**config.mk**
```make
export PLATFORM = asap7
export DESIGN_NAME = pattern_seq_ctrl
export DESIGN_NICKNAME = d
export VERILOG_FILES = /design/src/rtl/pattern_seq_ctrl.sv
export SDC_FILE = /design/constraint.sdc
export NUM_CORES = 1
export LEC_CHECK = 0
export BUFFER_PORTS_ARGS = -buffer_cell BUFx3_ASAP7_75t_R
export CORE_ASPECT_RATIO = 1.1
export CORE_MARGIN = 1
export CORE_UTILIZATION = 55
export CORNER = WC
export CTS_BUF_LIST = BUFx4_ASAP7_75t_R BUFx8_ASAP7_75t_R
export CTS_CLUSTER_DIAMETER = 50
export DETAILED_ROUTE_END_ITERATION = 6
export GPL_TIMING_DRIVEN = 0
export PLACE_DENSITY_LB_ADDON = 0.25
export SLEW_MARGIN = 30
export SYNTH_ARGS = -nofsm -noshare
export SYNTH_HDL_FRONTEND = slang
export SYNTH_SLANG_ARGS = --single-unit
```
**constraint.sdc**
```tcl
# times in ps, capacitances in fF
create_clock -name clk -period 760 [get_ports clk]
set_input_delay 76 -clock clk [delete_from_list [all_inputs] [get_ports clk]]
set_output_delay 76 -clock clk [all_outputs]
set_load 5 [all_outputs]
```
**src/rtl/pattern_seq_ctrl.sv**
```systemverilog
// Streams a fixed table of W-bit patterns over valid/ready, repeating the
// table a run-time number of passes, with stall, abort and done handling.
module pattern_seq_ctrl #(
  parameter int             W       = 2,
  parameter int             N       = 4,
  parameter logic [N*W-1:0] PATTERN = 8'h39
) (
  input  logic         clk,
  input  logic         rst_n,
  input  logic         start_i,
  input  logic [3:0]   reps_i,
  input  logic         abort_i,
  output logic         o_valid,
  input  logic         o_ready,
  output logic [W-1:0] o_data,
  output logic         o_last,
  output logic         busy,
  output logic         done
);
  localparam int IW = (N > 1) ? $clog2(N) : 1;

  typedef enum logic [1:0] {IDLE, RUN, DONE} state_t;

  state_t        state;
  logic [IW-1:0] idx;
  logic [3:0]    pass;
  logic [3:0]    reps;
  logic          at_end;
  logic          last;

  // idx wraps at N-1, which need not be a power of two.
  assign at_end = (idx == IW'(N - 1));
  assign last   = at_end && (pass == reps - 4'd1);

  // Outputs decode state registers only, so reset clears them immediately.
  assign o_valid = (state == RUN);
  assign busy    = (state == RUN);
  assign done    = (state == DONE);
  assign o_last  = o_valid && last;
  assign o_data  = o_valid ? PATTERN[int'(idx)*W +: W] : '0;

  always_ff @(posedge clk or negedge rst_n) begin
    if (!rst_n) begin
      state <= IDLE;
      idx   <= '0;
      pass  <= '0;
      reps  <= '0;
    end else begin
      case (state)
        IDLE: begin
          if (start_i) begin
            idx  <= '0;
            pass <= '0;
            reps <= reps_i;
            state <= (reps_i != 4'd0) ? RUN : DONE;
          end
        end
        RUN: begin
          // Abort wins over completion, even on the final accepted beat.
          if (abort_i) begin
            state <= IDLE;
            idx   <= '0;
            pass  <= '0;
          end else if (o_ready) begin
            if (last) begin
              state <= DONE;
              idx   <= '0;
              pass  <= '0;
            end else if (at_end) begin
              idx  <= '0;
              pass <= pass + 4'd1;
            end else begin
              idx <= idx + IW'(1);
            end
          end
        end
        DONE:    state <= IDLE;
        default: state <= IDLE;
      endcase
    end
  end
endmodule

```
==> flow_summary.json, run 1 <==
{
  "fin_nets": 136,
  "cts-root-buf": "BUFx4",
  "drc": 0,
  "finalSetupViolCount": 0,
  "cts_buffers": 3,
  "clk_latency_ps": 67,
  "die_h_um": 7.03,
  "coreArea_um2": 22.0,
  "peakVddDrop_mv": 2.72,
  "avgSynthCellArea_um2": 0.131,
  "hold_class": "in -> async",
  "power.share.sequential_pct": 28.8,
  "r2r-start": "pass[3]$_DFFE_PN0P_",
  "power_leakage_nw": 161,
  "final.fill_count": 116,
  "dpl.hpwl_um": 176,
  "syn2layout_area_growth_pct": 24.2,
  "synthCells": 97,
  "dp_cells": 158,
  "crit_type": "reg -> out",
  "cp-end-kind": "primary output",
  "grt_pass1_vias": 964,
  "dr.pass1.iters": 4,
  "finalSetupTns_ps": 0,
  "yosysSeqAreaShare_pct": 35.9,
  "swShare_pct": 41.2,
  "crit_fanout": 5,
  "cts.repair.resized": 0,
  "arrival_ps": 464,
  "worstMarginPinSlew_ps": 94.9,
  "ys_types": 28,
  "cts_max_level": 1,
  "p_per_area_nw_per_um2": 5480,
  "cap_violations": 0,
  "drive_above_1_share_pct": 36.8,
  "antenna_cells": 0,
  "r2r-end": "pass[2]$_DFFE_PN0P_",
  "ys_warn_count": 1,
  "setup_slack_ps": 220,
  "post-route-period-util_pct": 71.0,
  "cp.required_ps": 684,
  "wl_per_cell_um": 1.34,
  "multi_input_area_um2": 6.91,
  "grt_max_degree": 13,
  "finalNonFillerCells": 161,
  "ff_latch_area_um2": 4.55,
  "max_slew_margin_pct": 70.3,
  "gp_congestion": 0.508,
  "start_util_pct": 57.5,
  "grtUsageTotal_pct": 6.43,
  "drtIter0Drc": 23,
  "period_minus_slack_ps": 540,
  "die_x_um": 6.58,
  "finalWirelength_um": 216,
  "synth_area_um2": 12.7,
  "combPwrFrac_pct": 59.9,
  "grt_pass1_wl_um": 380,
  "p_clk_share_pct": 11.3,
  "worstSetupStartpointType": "flip-flop",
  "drv_slew": 0,
  "clk_pin_slew_ps": 23,
  "numPortBuffers": 14,
  "cts_setup_buffers": 0,
  "ant_nets": 0,
  "ys_seq_elements": 12,
  "pin_count": 15,
  "rsz0062_at_grt": "no",
  "cts_tree": "done",
  "ff2ff_path_depth": 6,
  "dp_slack_ps": 289,
  "final_util_pct": 71.4,
  "dieArea_um2": 46.3,
  "fin_skew_ps": 2.39,
  "p_int_mw": 0.0505,
  "hold_violations": 0,
  "ff2ff_setup_slack_ps": 287,
  "hold_buffers": 0,
  "grt_remaining_overflow": 0,
  "status": "finished, final reports clean",
  "switchingPower_mw": 0.0355,
  "max_freq_mhz": 1850,
  "clk_path_buf_depth": 2,
  "clkSinkCount": 12,
  "routed_via_density": 5.81,
  "via_count": 936,
  "rows": 18
}
[logic make-up after synthesis]
logic type      count (synthesis)  share of synthesized area, %
flops                          12                          35.9
buf+inv                        19                          9.21
other cells                     1                         0.345
simple gates                   32                          24.1
compound gates                 28                          24.1
xor+xnor                        5                          6.44
[cell usage after synthesis]
cell / count / area, µm²
OR4x1: 3 / 0.306
AO221x2: 3 / 0.481
OR3x1: 2 / 0.175
DFFASRHQNx1: 12 / 4.55
BUFx6f: 1 / 0.146
AO21x1: 11 / 0.962
OA211x2: 3 / 0.350
TIEHIx1: 1 / 0.0437
XNOR2x2: 1 / 0.160
OR2x4: 1 / 0.117
OAI21x1: 2 / 0.233
INVx1: 13 / 0.569
BUFx5: 1 / 0.117
BUFx2: 3 / 0.219
OA21x2: 5 / 0.510
AND4x2: 3 / 0.350
XNOR2x1: 1 / 0.175
BUFx4f: 1 / 0.117
AND3x1: 7 / 0.612
AO22x1: 1 / 0.131
NAND3x1: 1 / 0.160
AND2x2: 4 / 0.350
AO221x1: 1 / 0.146
XOR2x2: 3 / 0.481
NOR2x1: 7 / 0.612
AND4x1: 1 / 0.102
NAND2x1: 3 / 0.262
AO32x1: 2 / 0.233
[layer usage]
metal | track usage, % | routed length (µm) | up-vias
M1 | - | - | 381
M7 | 0 | 0 | -
M2 | 12.0 | 75 | 506
M3 | 13.8 | 113 | 40
M6 | 0 | 0 | 0
M4 | 2.76 | 19 | 9
M5 | 2.77 | 7 | 0
[how the worst max path moves through the flow]
stage                     endpoint  slack [ps]  cells after the start                 from
6_report                    o_last         220                      6  pass[3]$_DFFE_PN0P_
3_3_place_gp   pass[2]$_DFFE_PN0P_         292                      6  pass[3]$_DFFE_PN0P_
2_1_floorplan  pass[2]$_DFFE_PN0P_         306                      6  pass[3]$_DFFE_PN0P_
5_1_grt                     o_last         210                      6  pass[3]$_DFFE_PN0P_
4_1_cts                     o_last         221                      6  pass[3]$_DFFE_PN0P_
3_5_place_dp   pass[2]$_DFFE_PN0P_         289                      6  pass[3]$_DFFE_PN0P_
[power by group through the flow]
stage	logic [mW]	clock network (mW)	registers [mW]
after floorplan	0.0434	0	0.0241
after global placement	0.0509	0	0.0249
after detailed placement	0.0514	0	0.0251
after CTS	0.0518	0.00987	0.0249
after global routing	0.0539	0.0106	0.0254
final	0.0516	0.00977	0.0248
[stage by stage]
| step | hold WS [ps] | instance area (µm²) | power (mW) |
|---|---|---|---|
| 6_report | 2.99 | 15.7 | 0.0861 |
| 5_1_grt | 2.68 | 15.7 | 0.0899 |
| 4_1_cts | 3.99 | 15.7 | 0.0865 |
| 3_5_place_dp | 78.3 | 15.4 | 0.0766 |
| 3_3_place_gp | 78.2 | 15.4 | 0.0759 |
| 2_1_floorplan | 47.8 | 13.2 | 0.0676 |
[sequential cells by signal, indices dropped and copies added (netlist names)]
signal and cells:
pass 4, reps 4, idx 2, state 2
[final cells by class]
type / instances / share of cell area, %
inverter: 13 / 3.61
sequential: 12 / 28.9
timing repair buffer: 14 / 7.78
buffer: 6 / 3.80
tap: 36 / 6.67
clock buffer: 3 / 1.95
tie: 12 / 3.34
multi-input combinational: 65 / 43.9
[critical path: stages, from the launching register on]
cell	delay (ps)
DFFASRHQNx1	126
XOR2x2	57
OR4x1	58
OA211x2	62
NOR2x1	25
AND2x2	33
BUFx3	34
[cells in the final DEF, fill, tap and decap left out, drive strengths merged, types with 2 or more instances in the layout]
cell,n
AO21,11
OA21,5
AND3,7
XNOR2,2
XOR2,3
AO221,4
OR3,2
OAI21,2
BUF,23
AND4,4
AO32,2
DFFASRHQN,12
TIEHI,12
OA211,3
OR4,3
AND2,4
NAND2,3
INV,13
NOR2,7
Power figures use the tool's default switching activity.
==> run 2, diff against run 1 <==
Clock period 760 ps to 544 ps, I/O delays scaled along.
==> flow_summary.json, run 2 (synthesis gave the netlist of run 1 again) <==
{
  "layout_common_cells": "14 x BUFx3, 13 x INVx1, 12 x DFFASRHQNx1, 12 x TIEHIx1, 11 x AO21x1",
  "wl_per_cell_um": 1.35,
  "rsz0062_at_grt": "no",
  "drive_above_1_share_pct": 37.3,
  "crit_type": "reg -> out",
  "dpl.hpwl_um": 176,
  "switchingPower_mw": 0.0497,
  "final_common_cell": "BUFx3",
  "swShare_pct": 41.2,
  "drc": 0,
  "arrival_ps": 463,
  "slowest_stage": "DFFASRHQNx1",
  "path_buf_inv": 1,
  "clk_path_buf_depth": 2,
  "finalPower_mw": 0.120,
  "worstMarginPinSlew_ps": 94.4,
  "syn2layout_area_growth_pct": 24.7,
  "r2r-end": "pass[2]$_DFFE_PN0P_",
  "crit_fanout": 5,
  "multi_input_area_um2": 6.91,
  "numPortBuffers": 14,
  "dp_slack_ps": 72.6,
  "cts-root-buf": "BUFx4",
  "clkSinkCount": 12,
  "fin_nets": 137,
  "die_h_um": 7.03,
  "cpLargestDelayFamily": "flip-flops",
  "ff2ff_path_depth": 6,
  "die_x_um": 6.58,
  "max_freq_mhz": 1930,
  "cp.required_ps": 490,
  "dieArea_um2": 46.3,
  "via_count": 984,
  "worstSetupStartpointType": "flip-flop",
  "grt_pass1_wl_um": 383,
  "cts_buffers": 3,
  "grtUsageTotal_pct": 6.46,
  "period_minus_slack_ps": 517,
  "setup_slack_ps": 26.9,
  "finalSetupTns_ps": 0,
  "peakVddDrop_mv": 3.80,
  "fin_skew_ps": 2.33,
  "drtIter0Drc": 17,
  "antenna_cells": 0,
  "pin_count": 15,
  "reg_top3": "pass: 4 flops, reps: 4 flops",
  "power.share.sequential_pct": 28.8,
  "hold_ws_ps": 5.33,
  "cap_violations": 0,
  "cts_max_level": 1,
  "cts_setup_buffers": 0,
  "clk_pin_slew_ps": 23,
  "finalSetupViolCount": 0,
  "hold_violations": 0,
  "drv_slew": 0,
  "cts.repair.resized": 0,
  "start_util_pct": 57.5,
  "rows": 18,
  "p_per_area_nw_per_um2": 7620,
  "grt_pass1_vias": 968,
  "path_cells": "XOR2x2 > OR4x1 > OA211x2 > NOR2x1 > AND2x2 > BUFx3",
  "max_slew_margin_pct": 70.5,
  "p_clk_share_pct": 11.3,
  "r2r-start": "pass[3]$_DFFE_PN0P_",
  "ff_latch_area_um2": 4.55,
  "clk_latency_ps": 67,
  "post-route-period-util_pct": 95.1,
  "combPwrFrac_pct": 59.9,
  "finalWirelength_um": 219,
  "ant_nets": 0,
  "routed_via_density": 6.07,
  "status": "finished, final reports clean",
  "ff2ff_setup_slack_ps": 71,
  "critPathMaxStageDelay_ps": 126,
  "hold_class": "in -> async",
  "gp_congestion": 0.508,
  "cp-end-kind": "primary output",
  "final.fill_count": 115,
  "grt_max_degree": 13,
  "p_int_mw": 0.0706,
  "grt_remaining_overflow": 0,
  "coreArea_um2": 22.0,
  "dr.pass1.iters": 4,
  "cts_tree": "done",
  "power_leakage_nw": 162
}
run 2: cell count changes in the layout (fill, tap and decap cells not counted), sizes merged:
cell / previous run / this run
BUF: 23 / 24
run 2: worst max path at each step:
stage                               end           startpoint  slack (ps)  depth (start not counted)
floorplan           pass[2]$_DFFE_PN0P_  pass[3]$_DFFE_PN0P_          90                          6
global placement    pass[2]$_DFFE_PN0P_  pass[3]$_DFFE_PN0P_          76                          6
detailed placement  pass[2]$_DFFE_PN0P_  pass[3]$_DFFE_PN0P_          73                          6
CTS                              o_last  pass[3]$_DFFE_PN0P_          27                          6
global route                     o_last  pass[3]$_DFFE_PN0P_          15                          6
finish                           o_last  pass[3]$_DFFE_PN0P_          27                          6
run 2: through the flow:
stage | util [%] | instance area, µm² | instances
2_1_floorplan | - | 13.2 | 108
3_3_place_gp | 70.0 | 15.4 | 158
3_5_place_dp | 70.0 | 15.4 | 158
4_1_cts | 71.7 | 15.8 | 162
5_1_grt | 71.7 | 15.8 | 162
6_report | 71.7 | 15.8 | 162
run 2: power groups by stage:
| stage | sequential [mW] | combinational [mW] | clock (mW) |
|---|---|---|---|
| 6_report | 0.0347 | 0.0721 | 0.0136 |
| 2_1_floorplan | 0.0337 | 0.0607 | 0 |
| 4_1_cts | 0.0348 | 0.0724 | 0.0138 |
| 5_1_grt | 0.0355 | 0.0754 | 0.0147 |
| 3_5_place_dp | 0.0351 | 0.0718 | 0 |
| 3_3_place_gp | 0.0348 | 0.0711 | 0 |
run 2: area by class of cell:
class / count / share of cell area (%)
clock buffer: 3 / 1.94
tap: 36 / 6.64
timing repair buffer: 15 / 8.21
inverter: 13 / 3.60
sequential: 12 / 28.8
tie: 12 / 3.32
multi-input combinational: 65 / 43.7
buffer: 6 / 3.78
run 2: metal layers:
| layer | share of wire, % | track usage, % | vias to the layer above | routed length, µm |
|---|---|---|---|---|
| M6 | 0 | 0 | 0 | 0 |
| M2 | 33 | 12.0 | 520 | 73 |
| M7 | 0 | 0 | - | 0 |
| M1 | - | - | 383 | - |
| M3 | 53 | 14.0 | 70 | 116 |
| M5 | 3.2 | 2.77 | 0 | 7 |
| M4 | 9.6 | 2.76 | 11 | 21 |
run 2: timing repair:
| item | 4_1_cts | 5_1_grt |
|---|---|---|
| endpoints found under the hold margin | 12 | 0 |
| hold buffers | 1 | 0 |
| endpoints found under the setup margin | 0 | 0 |
==> run 3, diff against run 2 <==
Settings changed: GPL_TIMING_DRIVEN 0 to default.
==> flow_summary.json, run 3 (synthesis gave the netlist of run 1 again) <==
{
  "status": "finished, final reports clean",
  "grt_max_degree": 13,
  "p_int_mw": 0.0703,
  "cp-end-kind": "primary output",
  "crit_type": "reg -> out",
  "arrival_ps": 466,
  "clkSinkCount": 12,
  "worstMarginPinSlew_ps": 113,
  "hold_violations": 0,
  "max_freq_mhz": 1920,
  "drive_above_1_share_pct": 34.7,
  "rows": 18,
  "final_common_cell": "BUFx3",
  "critPathMaxStageDelay_ps": 125,
  "slowest_stage": "DFFASRHQNx1",
  "final.fill_count": 120,
  "finalWirelength_um": 238,
  "fin_nets": 131,
  "layout_common_cells": "14 x BUFx3, 13 x INVx1, 12 x DFFASRHQNx1, 12 x TIEHIx1, 11 x AO21x1",
  "die_x_um": 6.58,
  "period_minus_slack_ps": 520,
  "worstSetupStartpointType": "flip-flop",
  "grt_remaining_overflow": 0,
  "coreArea_um2": 22.0,
  "reg_top3": "pass: 4 flops, reps: 4 flops",
  "fin_skew_ps": 2.86,
  "dr_wl_m3_um": 130,
  "start_util_pct": 57.5,
  "dpl.hpwl_um": 190,
  "power_leakage_nw": 154,
  "p_clk_share_pct": 16.2,
  "finalSetupTns_ps": 0,
  "via_count": 954,
  "switchingPower_mw": 0.0499,
  "finalSetupViolCount": 0,
  "peakVddDrop_mv": 3.25,
  "post-route-period-util_pct": 95.7,
  "routed_via_density": 6.08,
  "ant_nets": 0,
  "combPwrFrac_pct": 52.2,
  "path_cells": "XOR2x2 > OR4x1 > OA211x2 > NOR2x1 > AND2x2 > BUFx3",
  "grtUsageTotal_pct": 6.96,
  "swShare_pct": 41.4,
  "cts_tree": "done",
  "crit_fanout": 5,
  "cap_violations": 0,
  "dieArea_um2": 46.3,
  "rsz0062_at_grt": "no",
  "clk_pin_slew_ps": 25,
  "power.share.sequential_pct": 31.6,
  "cts_buffers": 3,
  "finalPower_mw": 0.120,
  "clk_path_buf_depth": 2,
  "p_per_area_nw_per_um2": 7820,
  "wl_per_cell_um": 1.52,
  "max_slew_margin_pct": 64.7,
  "cts_setup_buffers": 0,
  "cts-root-buf": "BUFx4",
  "pin_count": 15,
  "m4_length_um": 17,
  "numPortBuffers": 14,
  "path_buf_inv": 1,
  "drv_slew": 0,
  "grt_pass1_vias": 944,
  "gp_congestion": 0.510,
  "cts_max_level": 1,
  "drc": 0,
  "syn2layout_area_growth_pct": 21.4,
  "drtIter0Drc": 52,
  "clk_latency_ps": 69,
  "dr.pass1.iters": 3,
  "cpLargestDelayFamily": "flip-flops",
  "ff2ff_setup_slack_ps": 73,
  "grt_pass1_wl_um": 401,
  "cts.repair.resized": 0,
  "die_h_um": 7.03,
  "cp.required_ps": 490,
  "antenna_cells": 0,
  "m2_length_um": 82,
  "hold_buffers": 1,
  "hold_class": "in -> async"
}
run 3: cell count changes in the layout (fill, tap and decap cells not counted), sizes merged:
cell,before,now
BUF,24,19
run 3: cell type report:
class | count | area [µm²] | share of cell area (%)
tie cells | 12 | 0.525 | 3.41
repair buffers | 15 | 1.30 | 8.44
flip-flops and latches | 12 | 4.55 | 29.6
inverters | 13 | 0.569 | 3.70
clock buffers | 4 | 0.481 | 3.13
well taps | 36 | 1.05 | 6.82
multi-input cells | 65 | 6.91 | 44.9
run 3: worst reg2reg max path: stages (launching register included):
cell,delay [ps]
DFFASRHQNx1,125
XOR2x2,58
OR4x1,58
OA211x2,62
OA21x2,51
OA211x2,59
AO221x2,54
run 3: layer usage:
layer	global-route usage [%]	part of all wire, %
M2	13.2	34
M3	14.8	55
M4	2.67	7.1
M5	3.23	3.4
M6	0	0
M7	0	0
run 3: final timing paths:
| check | startpoint | to | cells past startpoint |
|---|---|---|---|
| min in group clk | reps_i[1] | reps[1]$_DFFE_PN0P_ | 2 |
| hold reg to reg | reps[3]$_DFFE_PN0P_ | reps[3]$_DFFE_PN0P_ | 2 |
| setup reg to reg | pass[3]$_DFFE_PN0P_ | pass[2]$_DFFE_PN0P_ | 6 |
| max in group asynchronous | rst_n | pass[1]$_DFFE_PN0P_ | 2 |
| setup / recovery | pass[3]$_DFFE_PN0P_ | o_last | 6 |
| hold / removal | rst_n | idx[1]$_DFFE_PN0P_ | 2 |
run 3: power by group through the flow:
stage          combinational (mW)  sequential, mW  clock [mW]
3_3_place_gp               0.0612          0.0384           0
6_report                   0.0629          0.0380      0.0194
4_1_cts                    0.0627          0.0382      0.0196
2_1_floorplan              0.0607          0.0337           0
5_1_grt                    0.0652          0.0390      0.0205
3_5_place_dp               0.0622          0.0386           0
run 3: through the flow:
stage	instances	util, %	instance area [µm²]	setup WS [ps]	hold WS (ps)
2_1_floorplan	108	-	13.2	89.8	26.2
3_3_place_gp	152	67.3	14.8	83.6	56.7
3_5_place_dp	152	67.3	14.8	73.6	57.3
4_1_cts	157	69.8	15.4	22.3	3.25
5_1_grt	157	69.8	15.4	11.5	1.62
6_report	157	69.8	15.4	23.6	2.64
